This design was run with a modified .lib file in place of the original IHP SG13G2 PDK's. Gate delays, capacitances and power were changed (see the excerpt below), so these are not the results of the original IHP SG13G2. The PDK's .lef, .gds and wire RC files are unchanged.

<file path="src/rtl/fetch_queue_pkg.sv">
// Shared types for the fetch queue: one buffered entry pairs an instruction with its PC.
package fetch_queue_pkg;

  typedef struct packed {
    logic [31:0] pc;
    logic [31:0] instr;
  } fetch_entry_t;

  localparam int INSTR_BYTES = 4;

endpackage

</file>
<file path="src/rtl/fetch_queue.sv">
// Fetch back end: pairs memory read data with its PC, buffers pairs for decode,
// drives next-PC/stall to fetch and flushes everything on a redirect.
module fetch_queue
  import fetch_queue_pkg::*;
#(
  parameter int unsigned DEPTH    = 8,
  parameter logic [31:0] RESET_PC = 32'h8000_0000
) (
  input  logic        clk,
  input  logic        reset,
  input  logic [31:0] fetch_pc,
  input  logic [31:0] fetch_instr,
  output logic        stall,
  output logic [31:0] pc_update,
  input  logic        redirect,
  input  logic [31:0] redirect_target,
  output logic        deq_valid,
  input  logic        deq_ready,
  output logic [31:0] deq_pc,
  output logic [31:0] deq_instr
);

  localparam int unsigned PW = $clog2(DEPTH);

  fetch_entry_t  mem_q [DEPTH];
  logic [PW-1:0] head_q, head_d;
  logic [PW-1:0] tail_q, tail_d;
  logic [PW:0]   count_q, count_d;
  logic          req_valid_q;
  logic [31:0]   req_pc_q;
  logic          rst_prev_q;
  logic          enq;
  logic          fire;
  logic [PW+1:0] occupancy;

  // The in-flight request already owns a slot, so stalling on count+req_valid
  // guarantees its data always has somewhere to land.
  assign occupancy = {1'b0, count_q} + {{(PW+1){1'b0}}, req_valid_q};
  assign stall     = occupancy >= (PW+2)'(DEPTH);

  assign enq       = req_valid_q & ~redirect;
  assign deq_valid = (count_q != '0) & ~redirect;
  assign fire      = deq_valid & deq_ready;
  assign pc_update = redirect ? redirect_target : fetch_pc + 32'(INSTR_BYTES);
  assign deq_pc    = mem_q[head_q].pc;
  assign deq_instr = mem_q[head_q].instr;

  always_comb begin
    head_d  = head_q;
    tail_d  = tail_q;
    count_d = count_q;
    if (redirect) begin
      head_d  = '0;
      tail_d  = '0;
      count_d = '0;
    end else begin
      if (enq)  tail_d = tail_q + PW'(1);
      if (fire) head_d = head_q + PW'(1);
      case ({enq, fire})
        2'b10:   count_d = count_q + (PW+1)'(1);
        2'b01:   count_d = count_q - (PW+1)'(1);
        default: count_d = count_q;
      endcase
    end
  end

  always_ff @(posedge clk) begin
    if (reset) begin
      head_q      <= '0;
      tail_q      <= '0;
      count_q     <= '0;
      req_valid_q <= 1'b0;
      req_pc_q    <= '0;
    end else begin
      head_q      <= head_d;
      tail_q      <= tail_d;
      count_q     <= count_d;
      req_valid_q <= ~stall & ~redirect;
      req_pc_q    <= fetch_pc;
    end
    rst_prev_q <= reset;
  end

  always_ff @(posedge clk) begin
    if (!reset && enq) begin
      mem_q[tail_q] <= '{pc: req_pc_q, instr: fetch_instr};
    end
  end

  always_ff @(posedge clk) begin
    if (!reset) begin
      assert (!(enq && count_q == (PW+1)'(DEPTH)));
      assert (!(fire && count_q == '0));
      if (rst_prev_q) assert (fetch_pc == RESET_PC);
    end
  end

endmodule

</file>
<file path="config.mk">
export PLATFORM = ihp-sg13g2
export DESIGN_NAME = fetch_queue
export DESIGN_NICKNAME = d
export VERILOG_FILES = /design/src/rtl/fetch_queue_pkg.sv /design/src/rtl/fetch_queue.sv
export SDC_FILE = /design/constraint.sdc
export NUM_CORES = 1
export LEC_CHECK = 0
export ABC_AREA = 1
export BUFFER_PORTS_ARGS = -buffer_cell sg13g2_buf_2
export CAP_MARGIN = 30
export CORE_MARGIN = 17
export CORE_UTILIZATION = 40
export DETAILED_ROUTE_END_ITERATION = 12
export HOLD_SLACK_MARGIN = 0.08
export LIB_FILES = /design/modified/sg13g2_stdcell_typ_1p20V_25C.lib
export SLEW_MARGIN = 20
export SYNTH_ARGS = -nofsm -noshare
export SYNTH_HDL_FRONTEND = slang
export SYNTH_SLANG_ARGS = --single-unit
</file>
<file path="constraint.sdc">
create_clock -name clk -period 2.5 [get_ports clk]
set_clock_uncertainty 0.05 [all_clocks]
set_input_delay 0.125 -clock clk [delete_from_list [all_inputs] [get_ports clk]]
set_output_delay 0.125 -clock clk [all_outputs]
set_load 0.01 [all_outputs]
</file>
<file path="ihp-sg13g2_excerpts/config.mk">
# Some lines of ihp-sg13g2/config.mk
# The design's config.mk overrides what is set with ?=.
export DONT_USE_CELLS += \
sg13g2_lgcp_1 \
sg13g2_sighold \
sg13g2_slgcp_1 \
sg13g2_dfrbp_2
export CORE_MARGIN ?= 17.5
export PLACE_DENSITY ?= 0.65
export MIN_ROUTING_LAYER    ?= Metal2
export MAX_ROUTING_LAYER    ?= Metal5
</file>
<file path="ihp-sg13g2_excerpts/tech.lef">
# Some lines of ihp-sg13g2/lef/sg13g2_tech.lef
LAYER Metal1
  TYPE ROUTING ;
  DIRECTION HORIZONTAL ;
  PITCH 0.42 ;
  WIDTH 0.16 ;
END Metal1
LAYER Metal2
  TYPE ROUTING ;
  DIRECTION VERTICAL ;
  PITCH 0.48 ;
  WIDTH 0.20 ;
END Metal2
LAYER Metal3
  TYPE ROUTING ;
  DIRECTION HORIZONTAL ;
  PITCH 0.42 ;
  WIDTH 0.20 ;
END Metal3
LAYER Metal4
  TYPE ROUTING ;
  DIRECTION VERTICAL ;
  PITCH 0.48 ;
  WIDTH 0.20 ;
END Metal4
LAYER Metal5
  TYPE ROUTING ;
  DIRECTION HORIZONTAL ;
  PITCH 0.42 ;
  WIDTH 0.20 ;
END Metal5
# Some lines of ihp-sg13g2/lef/sg13g2_stdcell.lef
SITE CoreSite
  CLASS CORE ;
  SIZE 0.48 BY 3.78 ;
END CoreSite
</file>
<file path="ihp-sg13g2_excerpts/setRC.tcl">
# Some lines of ihp-sg13g2/setRC.tcl
# Resistance in kohm and capacitance in pF, per um of wire. Final timing uses extracted values instead.
set_layer_rc -layer Metal2 -resistance 2.53519E-03 -capacitance 1.69121E-04
set_layer_rc -layer Metal3 -resistance 1.54329E-03 -capacitance 1.82832E-04
set_layer_rc -layer Metal4 -resistance 6.31424E-04 -capacitance 1.66454E-04
set_layer_rc -layer Metal5 -resistance 6.84051E-04 -capacitance 8.57431E-05
set_wire_rc -signal -resistance 2.07259E-03 -capacitance 1.73072E-04
set_wire_rc -clock -resistance 2.48603E-03 -capacitance 1.44812E-04
</file>
<file path="ihp-sg13g2_excerpts/modified/cells.lib">
/* modified .lib (not the original values) */
/* Excerpt of the modified library that the flow read. Cells: for some kinds of gate, the type with
   the most instances after synthesis of run 1. Some cells of the worst setup path after layout of
   run 1 are included. Some of that path's arcs have their delay table, with only the index points
   near the path's slews and loads. Of an arc's conditions, only those that set its delay on the
   path are kept. Further tables are examples, with their first few index points only. Other cells,
   attributes and tables are omitted. */
/* /design/modified/sg13g2_stdcell_typ_1p20V_25C.lib (modified) */
library (sg13g2_stdcell_typ_1p20V_25C) {
  delay_model : table_lookup;
  capacitive_load_unit (1,pf);
  leakage_power_unit : "1pW";
  time_unit : "1ns";
  voltage_unit : "1V";
  nom_voltage : 1.2;
  power_lut_template (POWER_7x7ds1) {
    variable_1 : input_transition_time;
    variable_2 : total_output_net_capacitance;
  }
  lu_table_template (TIMING_DELAY_7x7ds1) {
    variable_1 : input_net_transition;
    variable_2 : total_output_net_capacitance;
  }
  power_lut_template (passive_POWER_7x1ds1) {
    variable_1 : input_transition_time;
  }
  cell (sg13g2_a21oi_1) {
    area : 9.072;
    cell_leakage_power : 177.439;
    pin (Y) {
      direction : "output";
      function : "!((A1*A2)+B1)";
      timing () {
        related_pin : "A1";
        timing_sense : negative_unate;
        timing_type : combinational;
        cell_rise (TIMING_DELAY_7x7ds1) {
          index_1 ("0.0186, 0.0966, 0.174");
          index_2 ("0.001, 0.0234, 0.039");
          values ( \
            "0.0483175, 0.184064, 0.276798", \
            "0.0748272, 0.217497, 0.310668", \
            "0.0893387, 0.245606, 0.339962" \
          );
        }
      }
      internal_power () {
        related_pin : "B1";
        rise_power (POWER_7x7ds1) {
          index_1 ("0.0186, 0.0966");
          index_2 ("0.001, 0.0234");
          values ( \
            "0.00196225, 0.00235377", \
            "0.00191024, 0.00213601" \
          );
        }
      }
    }
    pin (A1) {
      direction : "input";
      capacitance : 0.00337559;
      rise_capacitance : 0.00334423;
      fall_capacitance : 0.00340695;
    }
    pin (A2) {
      direction : "input";
      capacitance : 0.00341543;
      rise_capacitance : 0.00346732;
      fall_capacitance : 0.00336354;
    }
    pin (B1) {
      direction : "input";
      capacitance : 0.00322368;
      rise_capacitance : 0.00330266;
      fall_capacitance : 0.00314472;
    }
  }
  cell (sg13g2_and3_1) {
    area : 12.7008;
    cell_leakage_power : 337.323;
    pin (X) {
      direction : "output";
      function : "(A*B*C)";
      timing () {
        related_pin : "A";
        timing_sense : positive_unate;
        timing_type : combinational;
        cell_rise (TIMING_DELAY_7x7ds1) {
          index_1 ("0.0186, 0.0966, 0.174");
          index_2 ("0.001, 0.0234");
          values ( \
            "0.113275, 0.20854", \
            "0.153342, 0.249251", \
            "0.18251, 0.280353" \
          );
        }
      }
    }
    pin (A) {
      direction : "input";
      capacitance : 0.00316965;
      rise_capacitance : 0.00316075;
      fall_capacitance : 0.00317854;
    }
    pin (B) {
      direction : "input";
      capacitance : 0.00314301;
      rise_capacitance : 0.00319566;
      fall_capacitance : 0.00309036;
    }
    pin (C) {
      direction : "input";
      capacitance : 0.0031531;
      rise_capacitance : 0.00322076;
      fall_capacitance : 0.00308544;
    }
  }
  cell (sg13g2_buf_1) {
    area : 7.2576;
    cell_leakage_power : 212.912;
    pin (X) {
      direction : "output";
      function : "A";
    }
    pin (A) {
      direction : "input";
      capacitance : 0.00258026;
      rise_capacitance : 0.00261371;
      fall_capacitance : 0.00254682;
    }
  }
  cell (sg13g2_buf_2) {
    area : 9.072;
    pin (X) {
      direction : "output";
      function : "A";
      timing () {
        related_pin : "A";
        timing_sense : positive_unate;
        timing_type : combinational;
        cell_rise (TIMING_DELAY_7x7ds1) {
          index_1 ("0.0186, 0.0966");
          index_2 ("0.001, 0.0468");
          values ( \
            "0.0852238, 0.191827", \
            "0.142133, 0.250379" \
          );
        }
      }
    }
    pin (A) {
      direction : "input";
      capacitance : 0.00298596;
      rise_capacitance : 0.00303582;
      fall_capacitance : 0.00293609;
    }
  }
  cell (sg13g2_dfrbpq_1) {
    area : 48.9888;
    cell_leakage_power : 1230.34;
    pin (Q) {
      direction : "output";
      function : "IQ";
      timing () {
        related_pin : "CLK";
        timing_sense : non_unate;
        timing_type : rising_edge;
        cell_rise (TIMING_DELAY_7x7ds1) {
          index_1 ("0.0186, 0.0966, 0.174");
          index_2 ("0.001, 0.0234");
          values ( \
            "0.126613, 0.17946", \
            "0.157045, 0.210359", \
            "0.177837, 0.231053" \
          );
        }
      }
    }
    pin (CLK) {
      direction : "input";
      capacitance : 0.00307434;
      rise_capacitance : 0.00329598;
      fall_capacitance : 0.00281577;
      internal_power () {
        rise_power (passive_POWER_7x1ds1) {
          index_1 ("0.0186, 0.0966, 0.174");
          values ( \
            "0.0109363, 0.0105539, 0.01058" \
          );
        }
      }
    }
    pin (D) {
      direction : "input";
      capacitance : 0.00157578;
      rise_capacitance : 0.00156458;
      fall_capacitance : 0.00158699;
    }
    pin (RESET_B) {
      direction : "input";
      capacitance : 0.00564619;
      rise_capacitance : 0.00565721;
      fall_capacitance : 0.005637;
    }
    ff (IQ,IQN) {
      clear : "RESET_B'";
      clocked_on : "CLK";
      next_state : "D";
    }
  }
  cell (sg13g2_inv_1) {
    area : 5.4432;
    cell_leakage_power : 153.098;
    pin (Y) {
      direction : "output";
      function : "!(A)";
      timing () {
        related_pin : "A";
        timing_sense : negative_unate;
        timing_type : combinational;
        cell_rise (TIMING_DELAY_7x7ds1) {
          index_1 ("0.0186, 0.0966");
          index_2 ("0.001, 0.0234");
          values ( \
            "0.0240607, 0.0993294", \
            "0.0466051, 0.149033" \
          );
        }
      }
    }
    pin (A) {
      direction : "input";
      capacitance : 0.0028101;
      rise_capacitance : 0.00286082;
      fall_capacitance : 0.0027594;
    }
  }
  cell (sg13g2_mux2_1) {
    area : 18.144;
    cell_leakage_power : 367.045;
    pin (X) {
      direction : "output";
      function : "(!S*A0)+(S*A1)";
      timing () {
        related_pin : "A0";
        timing_sense : positive_unate;
        timing_type : combinational;
        cell_rise (TIMING_DELAY_7x7ds1) {
          index_1 ("0.0186, 0.0966, 0.174");
          index_2 ("0.001, 0.0234");
          values ( \
            "0.0692086, 0.131073", \
            "0.100319, 0.162475", \
            "0.121489, 0.184428" \
          );
        }
      }
    }
    pin (A0) {
      direction : "input";
      capacitance : 0.00316983;
      rise_capacitance : 0.00321823;
      fall_capacitance : 0.00312141;
    }
    pin (A1) {
      direction : "input";
      capacitance : 0.00328846;
      rise_capacitance : 0.00333667;
      fall_capacitance : 0.00324024;
    }
    pin (S) {
      direction : "input";
      capacitance : 0.00575735;
      rise_capacitance : 0.00581011;
      fall_capacitance : 0.00570459;
    }
  }
  cell (sg13g2_nand2_1) {
    area : 7.2576;
    cell_leakage_power : 154.367;
    pin (Y) {
      direction : "output";
      function : "!(A*B)";
    }
    pin (A) {
      direction : "input";
      capacitance : 0.00277049;
      rise_capacitance : 0.00281053;
      fall_capacitance : 0.00273045;
    }
    pin (B) {
      direction : "input";
      capacitance : 0.002859;
      rise_capacitance : 0.00297219;
      fall_capacitance : 0.00274579;
    }
  }
  cell (sg13g2_nand3_1) {
    area : 9.072;
    pin (Y) {
      direction : "output";
      function : "!(A*B*C)";
      timing () {
        related_pin : "A";
        timing_sense : negative_unate;
        timing_type : combinational;
        cell_fall (TIMING_DELAY_7x7ds1) {
          index_1 ("0.0966, 0.174, 0.3294");
          index_2 ("0.001, 0.0234");
          values ( \
            "0.0812221, 0.253985", \
            "0.100191, 0.295225", \
            "0.126531, 0.364112" \
          );
        }
      }
    }
    pin (A) {
      direction : "input";
      capacitance : 0.00276458;
      rise_capacitance : 0.00279911;
      fall_capacitance : 0.00273005;
    }
    pin (B) {
      direction : "input";
      capacitance : 0.00288911;
      rise_capacitance : 0.00299031;
      fall_capacitance : 0.00278791;
    }
    pin (C) {
      direction : "input";
      capacitance : 0.00286;
      rise_capacitance : 0.00297624;
      fall_capacitance : 0.00274377;
    }
  }
  cell (sg13g2_nor2_1) {
    area : 7.2576;
    cell_leakage_power : 150.921;
    pin (Y) {
      direction : "output";
      function : "!(A+B)";
    }
    pin (A) {
      direction : "input";
      capacitance : 0.00279743;
      rise_capacitance : 0.00277121;
      fall_capacitance : 0.00282365;
    }
    pin (B) {
      direction : "input";
      capacitance : 0.00268554;
      rise_capacitance : 0.00275335;
      fall_capacitance : 0.00261771;
    }
  }
  cell (sg13g2_nor3_2) {
    area : 16.3296;
    pin (Y) {
      direction : "output";
      function : "!(A+B+C)";
      timing () {
        related_pin : "C";
        timing_sense : negative_unate;
        timing_type : combinational;
        cell_rise (TIMING_DELAY_7x7ds1) {
          index_1 ("0.0186, 0.0966, 0.174, 0.3294, 0.6408");
          index_2 ("0.001, 0.0468, 0.078");
          values ( \
            "0.0504647, 0.276343, 0.425927", \
            "0.0757849, 0.308295, 0.45866", \
            "0.0913323, 0.341658, 0.491962", \
            "0.112693, 0.406361, 0.561225", \
            "0.143562, 0.5122, 0.688524" \
          );
        }
      }
    }
    pin (A) {
      direction : "input";
      capacitance : 0.00529891;
      rise_capacitance : 0.0052384;
      fall_capacitance : 0.00535943;
    }
    pin (B) {
      direction : "input";
      capacitance : 0.00529166;
      rise_capacitance : 0.00529014;
      fall_capacitance : 0.00529316;
    }
    pin (C) {
      direction : "input";
      capacitance : 0.0051261;
      rise_capacitance : 0.0052837;
      fall_capacitance : 0.0049685;
    }
  }
  cell (sg13g2_o21ai_1) {
    area : 9.072;
    cell_leakage_power : 244.415;
    pin (Y) {
      direction : "output";
      function : "!((A1+A2)*B1)";
      timing () {
        related_pin : "A1";
        timing_sense : negative_unate;
        timing_type : combinational;
        cell_rise (TIMING_DELAY_7x7ds1) {
          index_1 ("0.0186, 0.0966, 0.174");
          index_2 ("0.001, 0.0234");
          values ( \
            "0.0661731, 0.221391", \
            "0.0943948, 0.253472", \
            "0.112745, 0.280927" \
          );
        }
      }
      internal_power () {
        related_pin : "B1";
        rise_power (POWER_7x7ds1) {
          index_1 ("0.0186, 0.0966, 0.174");
          index_2 ("0.001, 0.0234, 0.039");
          values ( \
            "0.00176066, 0.00229458, 0.00228666", \
            "0.00160122, 0.0020492, 0.00208971", \
            "0.00175537, 0.00189881, 0.00204057" \
          );
        }
      }
    }
    pin (A1) {
      direction : "input";
      capacitance : 0.0030344;
      rise_capacitance : 0.00311776;
      fall_capacitance : 0.00295103;
    }
    pin (A2) {
      direction : "input";
      capacitance : 0.00300654;
      rise_capacitance : 0.00317479;
      fall_capacitance : 0.00283829;
    }
    pin (B1) {
      direction : "input";
      capacitance : 0.00288867;
      rise_capacitance : 0.00296966;
      fall_capacitance : 0.00280768;
    }
  }
  cell (sg13g2_tiehi) {
    area : 7.2576;
    cell_leakage_power : 106.842;
    pin (L_HI) {
      direction : "output";
      function : "1";
    }
  }
  cell (sg13g2_xnor2_1) {
    area : 14.5152;
    cell_leakage_power : 547.295;
    pin (Y) {
      direction : "output";
      function : "!(A^B)";
      timing () {
        related_pin : "B";
        timing_sense : positive_unate;
        timing_type : combinational;
        when : "A";
        cell_fall (TIMING_DELAY_7x7ds1) {
          index_1 ("0.0186, 0.0966");
          index_2 ("0.001, 0.0234, 0.039");
          values ( \
            "0.0654653, 0.148503, 0.206399", \
            "0.0946018, 0.179835, 0.237931" \
          );
        }
      }
    }
    pin (A) {
      direction : "input";
      capacitance : 0.00775807;
      rise_capacitance : 0.00780387;
      fall_capacitance : 0.00771227;
    }
    pin (B) {
      direction : "input";
      capacitance : 0.00702187;
      rise_capacitance : 0.00705126;
      fall_capacitance : 0.00699247;
    }
  }
}
</file>
The following results are with the modified .lib, not the original.
==> Word level (Yosys, flattened, before mapping) <==
Memories as Yosys holds them, arrays and structs flattened. A register that Yosys moved wholly into a read port is not among the register bits.
Index checks and enable logic that the tools add are counted.
Widths: inputs -> output; s select.
{ "word_totals": {"ff_bits": 43, "ramBits": 512, "inputBits": 100, "output_inout_bits": 98, "elab_cells": 32, "mem_count": 1} }
{ "mem_list": {"columns": ["name", "depth", "width", "rd", "rd_clocked_by_memory_dff", "wr", "line", "text"], "rows": [
  ["mem_q", 8, 64, 1, 1, 1, "fetch_queue.sv:25", "fetch_entry_t mem_q [DEPTH];"]
]} }
{ "classes": {"addsub": 6, "magnitude_cmp": 1, "eq_ne": 2, "n_mux": 6, "n_bitwise": 6, "n_reduce_logical": 5} }
{ "ops": {"columns": ["cell", "n"], "rows": [
  ["$add 32x3->32 const B", 1],
  ["$mux 32", 1],
  ["$pmux 4 s2", 1],
  ["$add 3x1->3 const B", 2],
  ["$mux 3", 2],
  ["$add 4x1->5", 1],
  ["$ge 5x4->1 const B", 1],
  ["$add 4x1->4 const B", 1],
  ["$and 1x1->1", 4],
  ["$reduce_bool 4->1", 1],
  ["$sub 4x1->4 const B", 1],
  ["$eq 2x1->1 const B", 1],
  ["$eq 2x2->1 const B", 1],
  ["$mux 1", 2],
  ["$not 1->1", 2],
  ["$reduce_bool 2->1", 1],
  ["$reduce_or 2->1", 1],
  ["$logic_and 1x1->1", 1],
  ["$logic_not 1->1", 1]
]} }

==> Longest topological paths before layout <==
Gate-level depths: netlist of run 1.
{ "depth": {"depth_word": 5, "ltp_mapped": 18, "mapped_depth_nobuf": 14} }

==> Worst setup path before layout of run 1 <==
Ideal clock, no wire load.
{ "synth_path": {"kind": "input -> output", "from": "input fetch_pc[3]", "to": "output pc_update[28]", "t_arrival_ns": 2.185, "required_ns": 2.325, "setup_slack_ns": 0.140, "stages": 17, "n_path_buf": 4, "path_cell_list": "nand2_2 nor3_2 nand4_1 buf_4 nor3_2 nand4_1 buf_4 nor3_2 nand4_1 buf_4 nor3_2 nand3_1 buf_4 nor2_2 nand2_1 xnor2_1 a21oi_1"} }
{ "synth_between": {"elab_chain_cells": 2} }
{ "synth_lines": {"columns": ["item", "line", "text"], "rows": [
  ["from (decl)", "fetch_queue.sv:11", "input logic [31:0] fetch_pc,"],
  ["$add 32x3->32", "fetch_queue.sv:44", "assign pc_update = redirect ? redirect_target : fetch_pc + 32'(INSTR_BYTES);"],
  ["$mux 32", "fetch_queue.sv:44", null],
  ["to (decl)", "fetch_queue.sv:14", "output logic [31:0] pc_update,"]
]} }
Every way passes these cells.

==> Final worst setup path of run 1 <==
Ends and elaborated chain as after synthesis.

==> The excerpt's cells in the synthesized netlist of run 1 <==
{ "synth_cell_usage": {"columns": ["cell", "n", "area_um2"], "rows": [
  ["dfrbpq_1", 558, 27335.8],
  ["a21oi_1", 524, 4753.7],
  ["nor2_1", 383, 2779.7],
  ["o21ai_1", 356, 3229.6],
  ["nand2_1", 303, 2199.1],
  ["inv_1", 247, 1344.5],
  ["buf_1", 217, 1574.9],
  ["nand3_1", 76, 689.5],
  ["mux2_1", 64, 1161.2],
  ["xnor2_1", 6, 87.1],
  ["nor3_2", 5, 81.6],
  ["buf_2", 2, 18.1],
  ["and3_1", 1, 12.7],
  ["tiehi", 1, 7.3],
  ["types not in the excerpt (13)", 243, 2418.0],
  ["total", 2986, 47692.7]
]} }

==> Slew, load and delay along the final worst setup path of run 1 <==
Loads are pin plus wire capacitance. Wire resistance can move a delay away from a plain table lookup.
{ "layout_path_start": {"kind": "input -> output", "port_arrival_ns": 0.1250} }
{ "layout_arcs": {"columns": ["cell", "arc", "edge_in_out", "wire_delay_in_ns", "in_slew_ns", "load_pF", "arc_delay_ns"], "rows": [
  ["buf_16", "A -> X", "rise -> rise", 0.0004, 0.0008, 0.0112, 0.0751],
  ["nand2_2", "B -> Y", "rise -> fall", 0.0001, 0.0243, 0.0220, 0.0948],
  ["nor3_2", "C -> Y", "fall -> rise", 0.0008, 0.0883, 0.0082, 0.1093],
  ["nand4_1", "A -> Y", "rise -> fall", 0.0000, 0.1028, 0.0084, 0.1717],
  ["buf_4", "A -> X", "fall -> fall", 0.0001, 0.1547, 0.0175, 0.1979],
  ["nor3_2", "C -> Y", "fall -> rise", 0.0006, 0.0499, 0.0100, 0.1057],
  ["nand4_1", "A -> Y", "rise -> fall", 0.0001, 0.1081, 0.0099, 0.1880],
  ["nor3_2", "C -> Y", "fall -> rise", 0.0001, 0.1721, 0.0081, 0.1299],
  ["nand4_1", "A -> Y", "rise -> fall", 0.0000, 0.1159, 0.0115, 0.2067],
  ["nor3_2", "C -> Y", "fall -> rise", 0.0002, 0.1920, 0.0083, 0.1344],
  ["nand3_1", "A -> Y", "rise -> fall", 0.0001, 0.1196, 0.0182, 0.2246],
  ["nor2_2", "B -> Y", "fall -> rise", 0.0002, 0.2086, 0.0193, 0.1657],
  ["nand2_2", "A -> Y", "rise -> fall", 0.0002, 0.1399, 0.0152, 0.1135],
  ["xnor2_1", "B -> Y", "fall -> fall", 0.0002, 0.0863, 0.0041, 0.1024],
  ["a21oi_1", "A1 -> Y", "fall -> rise", 0.0000, 0.0457, 0.0058, 0.0874],
  ["buf_2", "A -> X", "rise -> rise", 0.0001, 0.0876, 0.0146, 0.1677]
]} }
{ "layout_capture": {"t_arrival_ns": 2.4031, "required_ns": 2.3250, "setup_slack_ns": -0.0781} }

The following results are with the modified .lib, not the original.
==> results.yml, run 1 <==
synth:
  synth_top_area_share: 0.573
  syn_area_per_cell_um2: 16.0
  synth-seq-cells: 558
  netlist_top_cells_count: "dfrbpq_1 (558), a21oi_1 (524), nor2_1 (383)"
  yosysMostFrequentCell: "dfrbpq_1"
  synth.area.top_cells: "dfrbpq_1 (57%), a21oi_1 (10%), o21ai_1 (6.8%)"
  synth_area_leader_cell: "dfrbpq_1"
  synth_seq_area_share: 0.573
  synthDistinctLibCells: 27
  synth_flop_cell: "dfrbpq_1"
  syn_area_um2: 47700
  syn_inst: 2986
  yosysWarnings: 1
worst_setup_path:
  worst-path-max-fanout: 3
  end_kind: "output pin"
  rr_worst_depth: 9
  cp-start-kind: "primary input"
  crit_chain: "buf_16 > nand2_2 > nor3_2 > nand4_1 > buf_4 > nor3_2 > nand4_1 > nor3_2 > nand4_1 > nor3_2 > nand3_1 > nor2_2 > nand2_2 > xnor2_1 > a21oi_1 > buf_2"
  crit_arrival_ns: 2.40
  worst_path_largest_cell_delay_ns: 0.22
  worst_path_most_repeated_cell: "nor3_2"
  required_ns: 2.33
  crit_type: "primary input to output pin"
  slowest_stage: "nand3_1"
run_status:
  violations: "fanout limit, setup timing"
  run_status: "finished with violations"
final_layout:
  diodes: 0
  final_nets: 4198
  design_area_um2: 61700
  nFillCells: 6560
  layout-drive-gt1-share: 0.110
  post-route-util: 0.526
  area_growth_pct: 29.3
placement:
  io_buffers: 197
  hpwl_mm: 73.1
  place_congestion: 0.546
  place_worst_setup_slack_ns: -0.0976
  postPlaceCellArea_um2: 55300
timing:
  clock.fmax_ghz: 0.388
  rsz0062_at_grt: "true"
  max-slew-margin-rel: 0.840
  finalCritPeriodShare: 1.03
  fin_crit_ns: 2.58
  worst_hold_slack_ns: 0.176
  setup_violations: 5
  drv_slew: 0
  setup_slack_ns: -0.0781
  drv_fanout: 1
  hold_viol: 0
  worst_pin_slew_ns: 0.401
power:
  power_w: 0.0216
  p_leak_nw: 7270
  power_density_nw_per_um2: 350
  vdd_ir_drop_max_mv: 8.36
global_route:
  grt_max_degree: 17
  grt_pass1_wl_mm: 152
  grt_pass1_vias: 23000
  grt_antenna_before_repair: 0
  grt_overflow: 0
  grt_usage: 0.0883
clock_tree:
  cts_tree: "built"
  clock-sinks: 558
  clockBufferDepth: 3
  root_buffer: "buf_16"
  clk_pin_slew_ns: 0.04
  htree_levels: 4
  clock_latency_ns: 0.59
  cts_buffers: 87
routing:
  drt_wl_total_mm: 97.0
  firstDrtPassIters: 5
  ant_nets: 0
  via_per_inst: 5.37
  drc: 0
  wire_per_inst_um: 23.6
  vias: 22100
  drtIter0Drc: 867
floorplan:
  chipWidth_um: 379
  die_h_um: 379
  dieArea_um2: 144000
  fp-row-count: 90
  boundaryPins: 198
  initial_core_util: 0.407
  core_um2: 117000
  taps: 0
min_path:
  hp-class: "primary input to flip-flop"
  hold_depth: 6
job:
  max_cap_violations: 0
through the flow:
stage	TNS, ns	std cells
floorplan	0	3543
global placement	-0.336	3912
detailed placement	-0.330	3913
CTS	-0.121	4109
global route	-2.36	4107
finish	-0.242	4107
power breakdown:
part / switching [W] / internal, W / total, W
Clock: 0.00298 / 0.00444 / 0.00743
Combinational: 0.000868 / 0.000701 / 0.00157
Sequential: 0.000205 / 0.0124 / 0.0126
state kept, by name (all words and copies together) (netlist names), named ones only:
| name | cells |
|---|---|
| tail_q | 3 |
| head_q | 3 |
| count_q | 4 |
| mem_q | 512 |
| req_valid_q | 1 |
| req_pc_q | 32 |
placed cells by master, fill, tap and decap left out, drive strengths merged:
cell type    count
inv            251
a21o             7
and3             1
nor2           384
dlygate4sd3     84
a21oi          524
a22oi           64
nand3           76
nor4             2
dfrbpq         558
tiehi          558
o21ai          356
nand4            4
nand2          307
nor2b            9
xnor2            6
nand2b         132
buf            705
mux2            64
nor3            15
kinds of logic after synthesis:
| group | count (synthesis) | share of synthesized area |
|---|---|---|
| AO/OA/AOI/OAI | 951 | 0.184 |
| AND/OR/NAND/NOR | 930 | 0.152 |
| flip-flops | 558 | 0.573 |
| buffers and inverters | 476 | 0.0646 |
| multiplexers | 64 | 0.0243 |
| XOR/XNOR | 6 | 0.00183 |
| other | 1 | 0.000152 |
what timing repair did:
item	in CTS	in global routing
endpoints found under the setup margin	56	80
gates resized for setup	45	66
setup buffers	14	2
hold endpoints to repair	302	0
hold buffers	84	0
pin swaps	1	2
final timing paths:
path	start	end	slack [ns]
worst max-delay path	fetch_pc[3]	pc_update[28]	-0.08
worst min-delay path	redirect	tail_q[1]	0.18
worst max register to register	req_valid_q	mem_q[5][28]	0.54
worst min register to register	head_q[2]	flip-flop	0.19
critical path, delay by kind of cell:
| kind | cells | cell delay, ns |
|---|---|---|
| AOI/OAI and AO/OA | 1 | 0.09 |
| xor gates and xnor gates | 1 | 0.10 |
| buffers and inverters | 3 | 0.45 |
| and+or+nand+nor | 11 | 1.64 |
per-layer routing:
layer	global-route usage	vias to the layer above	routed length, um	part of all wire
Metal5	0	-	0	0
Metal4	0.000959	0	1940	0.020
Metal3	0.153	297	45200	0.47
Metal2	0.203	9755	49900	0.51
Metal1	-	12000	-	-
final cells by class:
class / count / area (um2) / share of cell area
Inverter: 250 / 1380 / 0.0224
Timing Repair Buffer: 692 / 7220 / 0.117
Tie cell: 558 / 4050 / 0.0656
Sequential cell: 558 / 27300 / 0.443
Clock inverter: 1 / 7.26 / 0.000118
Multi-Input combinational cell: 1951 / 17300 / 0.280
Clock buffer: 97 / 4400 / 0.0713
(Power assumes the default switching activity.)
==> run 2, diff against run 1 <==
--- a/config.mk
+++ b/config.mk
@@ -8,11 +8,11 @@
 export ABC_AREA = 1
 export BUFFER_PORTS_ARGS = -buffer_cell sg13g2_buf_2
 export CAP_MARGIN = 30
-export CORE_MARGIN = 17
 export CORE_UTILIZATION = 40
 export DETAILED_ROUTE_END_ITERATION = 12
 export HOLD_SLACK_MARGIN = 0.08
 export LIB_FILES = /design/modified/sg13g2_stdcell_typ_1p20V_25C.lib
+export PLACE_DENSITY = 0.68
 export SLEW_MARGIN = 20
 export SYNTH_ARGS = -nofsm -noshare
 export SYNTH_HDL_FRONTEND = slang
The following results are with the modified .lib, not the original.
==> results.yml, run 2 (synthesis results as in run 1) <==
run_status:
  run_status: "finished with violations"
  violations: "fanout limit, setup timing"
final_layout:
  regMostFlops: "mem_q"
  diodes: 0
  largest_register_ffs: 512
  area_growth_pct: 29.2
  final_nets: 4183
  reg.largest.list: "mem_q x512, req_pc_q x32, count_q x4"
  final_cell_mix: "tiehi (558), dfrbpq_1 (557), a21oi_1 (523)"
  final_common_cell: "tiehi"
  layout-drive-gt1-share: 0.113
floorplan:
  chipWidth_um: 380
  initial_core_util: 0.407
  core_um2: 117000
  dieArea_um2: 145000
  taps: 0
  fp-row-count: 90
  die_h_um: 380
  boundaryPins: 198
worst_setup_path:
  slowest_stage: "nand4_1"
  path_delay_family: "simple AND/OR/NAND/NOR gates"
  crit_type: "primary input to output pin"
  critical_path_cell_count: 16
  worst_path_largest_cell_delay_ns: 0.23
  required_ns: 2.33
  cp-start-kind: "primary input"
  rr_worst_depth: 8
  worst-path-max-fanout: 3
  crit_chain: "buf_2 > inv_1 > nor3_2 > nand4_1 > buf_4 > nor3_2 > nand4_1 > nor3_2 > nand4_1 > nor3_2 > nand3_1 > nor2_2 > nand2_2 > xnor2_1 > a21oi_1 > buf_2"
  cp_num_buf_inv: 4
  worst_path_most_repeated_cell: "nor3_2"
  end_kind: "output pin"
  crit_arrival_ns: 2.40
timing:
  hold_viol: 0
  worst_pin_slew_ns: 0.357
  clock.fmax_ghz: 0.388
  drv_slew: 0
  max-slew-margin-rel: 0.858
  finalCritPeriodShare: 1.03
  rsz0062_at_grt: "true"
  drv_fanout: 1
  fin_crit_ns: 2.58
  setup_slack_ns: -0.0784
  worst_hold_slack_ns: 0.202
  setup_violations: 4
global_route:
  grt_pass1_wl_mm: 153
  grt_overflow: 0
  grt_pass1_vias: 23000
  grt_usage: 0.0888
  grt_antenna_before_repair: 0
  grt_max_degree: 17
routing:
  firstDrtPassIters: 5
  drtIter0Drc: 969
  vias: 22200
  wire_per_inst_um: 24.1
  via_per_inst: 5.42
  drt_wl_total_mm: 98.7
  drc: 0
  ant_nets: 0
clock_tree:
  cts_tree: "built"
  clk_pin_slew_ns: 0.04
  clockBufferDepth: 3
  cts_buffers: 87
  root_buffer: "buf_16"
  htree_levels: 4
  clock_latency_ns: 0.59
  clock-sinks: 558
placement:
  io_buffers: 197
  hpwl_mm: 74.4
  place_congestion: 0.545
min_path:
  hp-class: "flip-flop to flip-flop"
  hold_depth: 1
power:
  power_w: 0.0216
  vdd_ir_drop_max_mv: 8.95
  power_density_nw_per_um2: 351
  p_leak_nw: 7270
job:
  max_cap_violations: 0
[run 2: cell types whose count changed in the layout (fill, tap and decap cells not counted), sizes merged]
cell,previous run,this run
dlygate4sd3,84,86
buf,705,688
[run 2: path summary, 6_finish.rpt]
check | from | endpoint | slack, ns
worst max-delay path | fetch_pc[5] | pc_update[28] | -0.08
worst min-delay path | head_q[2] | head_q[2] | 0.20
worst max register to register | req_valid_q | mem_q[4][59] | 0.49
worst min register to register | head_q[2] | head_q[2] | 0.20
[run 2: stage by stage]
stage | setup WS [ns] | cells | setup TNS, ns | instance area (um2) | util
detailed placement | -0.0327 | 3905 | -0.0775 | 55300 | 0.472
CTS | -0.00273 | 4091 | -0.00273 | 61300 | 0.523
floorplan | 0.140 | 3543 | 0 | 51700 | -
global placement | -0.0665 | 3905 | -0.120 | 55300 | 0.472
global route | -0.308 | 4092 | -1.93 | 61600 | 0.526
finish | -0.0784 | 4092 | -0.191 | 61600 | 0.526
[run 2: cell type report]
type / count / area, um2
clock inverter: 1 / 7.26
timing repair buffer: 677 / 7160
sequential: 558 / 27300
clock buffer: 97 / 4400
multi-input combinational: 1951 / 17300
tie: 558 / 4050
fill: 6563 / 55600
inverter: 250 / 1380
[run 2: power breakdown]
group | internal [W] | switching (W)
clock | 0.00444 | 0.00299
combinational | 0.000704 | 0.000888
sequential | 0.0124 | 0.000210
total | 0.0175 | 0.00409
[run 2: worst register-to-register path, delay by kind of cell (launching register included)]
| kind | cells | stage delay (ns) |
|---|---|---|
| DFF | 1 | 0.19 |
| AOI/OAI and AO/OA | 1 | 0.08 |
| buffers and inverters | 3 | 0.90 |
| and+or+nand+nor | 4 | 0.69 |
[run 2: routing by layer]
| metal | vias up | wire, um | global-route usage | share of wire |
|---|---|---|---|---|
| Metal1 | 12000 | - | - | - |
| Metal2 | 9877 | 51900 | 0.210 | 0.53 |
| Metal3 | 344 | 45000 | 0.150 | 0.46 |
| Metal4 | 0 | 1850 | 0.000434 | 0.019 |
| Metal5 | - | 0 | 0 | 0 |
[run 2: repair_timing]
| item | in CTS | in global routing |
|---|---|---|
| pin swaps | 2 | 5 |
| endpoints found under the setup margin | 57 | 84 |
| hold buffers | 86 | 0 |
| endpoints found under the hold margin | 302 | 0 |
| gates resized for setup | 41 | 69 |
| setup buffers | 2 | 1 |
==> run 3, diff against run 2 <==
--- a/config.mk
+++ b/config.mk
@@ -8,12 +8,13 @@
 export ABC_AREA = 1
 export BUFFER_PORTS_ARGS = -buffer_cell sg13g2_buf_2
 export CAP_MARGIN = 30
+export CELL_PAD_IN_SITES_DETAIL_PLACEMENT = 1
+export CELL_PAD_IN_SITES_GLOBAL_PLACEMENT = 1
 export CORE_UTILIZATION = 40
 export DETAILED_ROUTE_END_ITERATION = 12
 export HOLD_SLACK_MARGIN = 0.08
 export LIB_FILES = /design/modified/sg13g2_stdcell_typ_1p20V_25C.lib
-export PLACE_DENSITY = 0.68
-export SLEW_MARGIN = 20
+export PLACE_DENSITY = 0.8
 export SYNTH_ARGS = -nofsm -noshare
 export SYNTH_HDL_FRONTEND = slang
 export SYNTH_SLANG_ARGS = --single-unit
The following results are with the modified .lib, not the original.
==> results.yml, run 3 (synthesis results as in run 1) <==
run_status:
  run_status: "finished with violations"
  violations: "fanout limit, setup timing"
timing:
  drv_fanout: 1
  fin_crit_ns: 2.76
  clock.fmax_ghz: 0.362
  max-slew-margin-rel: 0.858
  setup_violations: 11
  finalCritPeriodShare: 1.10
  hold_viol: 0
  worst_pin_slew_ns: 0.355
  setup_slack_ns: -0.262
  drv_slew: 0
  rsz0062_at_grt: "true"
floorplan:
  dieArea_um2: 145000
  chipWidth_um: 380
  core_um2: 117000
  taps: 0
  boundaryPins: 198
  fp-row-count: 90
  die_h_um: 380
  initial_core_util: 0.407
power:
  clkPwrFrac: 0.344
  power_density_nw_per_um2: 351
  intPower_w: 0.0175
  comb_power_share: 0.075
  vdd_ir_drop_max_mv: 10.6
  p_sw_frac: 0.192
  p_leak_nw: 6520
  seq_power_share: 0.581
  p_switching_w: 0.00416
routing:
  via_per_inst: 5.47
  vias: 22600
  firstDrtPassIters: 5
  drc: 0
  wire_per_inst_um: 26.2
  drtIter0Drc: 948
  ant_nets: 0
  drt_wl_total_mm: 108
global_route:
  grt_pass1_wl_mm: 166
  grtUsagemetal3: 0.157
  grt_overflow: 0
  grt_max_degree: 17
  grt_usage: 0.0966
  metal4_usage: 0.000463
  grt_antenna_before_repair: 0
  grt_pass1_vias: 24200
  use_metal2: 0.235
  grt-busiest-layer: "Metal2"
worst_setup_path:
  cp-start-kind: "primary input"
  crit_arrival_ns: 2.59
  end_kind: "output pin"
  required_ns: 2.33
  worst-path-max-fanout: 4
  crit_type: "primary input to output pin"
final_layout:
  final_cell_mix: "tiehi (558), dfrbpq_1 (556), a21oi_1 (522)"
  layout-drive-gt1-share: 0.115
  final_common_cell: "tiehi"
  fin_cells: 4125
  reg.largest.list: "mem_q x512, req_pc_q x32, count_q x4"
  final_nets: 4216
  largest_register_ffs: 512
  area_growth_pct: 29.8
  regMostFlops: "mem_q"
  diodes: 0
placement:
  place_congestion: 0.548
  dp.cells: 3917
  hpwl_mm: 79.8
  io_buffers: 197
  place_worst_setup_slack_ns: -0.161
job:
  max_cap_violations: 0
clock_tree:
  clock-sinks: 558
  clockBufferDepth: 3
  cts_buffers: 87
  cts_tree: "built"
  clock_latency_ns: 0.59
  htree_levels: 4
  clk_pin_slew_ns: 0.04
  root_buffer: "buf_16"
min_path:
  hp-class: "primary input to flip-flop"
run 3: cell types whose count changed in the layout (fill, tap and decap cells not counted), moves of 3 or more:
cell,delta
nor2_2,+3
buf_4,-6
nor2_1,-3
dlygate4sd3_1,+6
inv_1,-3
buf_2,+8
buf_1,+24
run 3: cell type report:
type                            count  area (um2)
Clock inverter                      1        7.26
Fill cell                        7875       55300
Inverter                          250        1390
Sequential cell                   558       27300
Multi-Input combinational cell   1951       17300
Timing Repair Buffer              710        7420
Tie cell                          558        4050
Clock buffer                       97        4400
run 3: worst paths after layout:
check | slack, ns | endpoint | cells past startpoint | start
worst min-delay path | 0.17 | req_pc_q[1] | 3 | reset
worst min register to register | 0.20 | head_q[2] | 1 | head_q[2]
worst max-delay path | -0.26 | pc_update[29] | 16 | fetch_pc[3]
worst max register to register | 0.42 | mem_q[2][21] | 10 | req_valid_q
run 3: layer usage:
metal,part of all wire,wire (um)
Metal3,0.44,47500
Metal2,0.55,58800
Metal4,0.015,1610
Metal5,0,0
run 3: per-stage QoR:
stage               power (W)  TNS (ns)  cell area (um2)  hold slack [ns]  utilization
CTS                    0.0218     -1.02            61500            0.129        0.525
global placement       0.0142     -1.05            55200            0.184        0.471
global route           0.0224     -4.65            61900            0.174        0.528
floorplan              0.0136         0            51700            0.164            -
finish                 0.0217     -1.86            61900            0.168        0.528
detailed placement     0.0143     -1.24            55300            0.190        0.471
run 3: power by group through the flow:
| stage | clock, W | sequential [W] | combinational, W |
|---|---|---|---|
| floorplan | 0 | 0.0127 | 0.000978 |
| global placement | 0 | 0.0127 | 0.00148 |
| detailed placement | 0 | 0.0128 | 0.00153 |
| CTS | 0.00754 | 0.0126 | 0.00162 |
| global route | 0.00787 | 0.0127 | 0.00182 |
| finish | 0.00747 | 0.0126 | 0.00162 |
run 3: worst max-delay path: stages:
cell and delay (ns):
buf_16 0.07, nand2_2 0.09, nor3_2 0.10, nand4_1 0.21, buf_4 0.21, nor3_2 0.10
nand4_1 0.20, nor3_2 0.14, nand4_1 0.24, nor3_2 0.14, nand3_1 0.24, nor2_2 0.18
buf_1 0.16, a21oi_1 0.08, o21ai_1 0.12, buf_2 0.18
run 3: what timing repair did:
| action | CTS | global route |
|---|---|---|
| hold buffers | 92 | 0 |
| pin swaps | 0 | 7 |
| endpoints found under the setup margin | 69 | 83 |
| gates resized for setup | 69 | 68 |
| cloned | 0 | 0 |
| setup buffers | 13 | 13 |
| hold endpoints to repair | 302 | 0 |
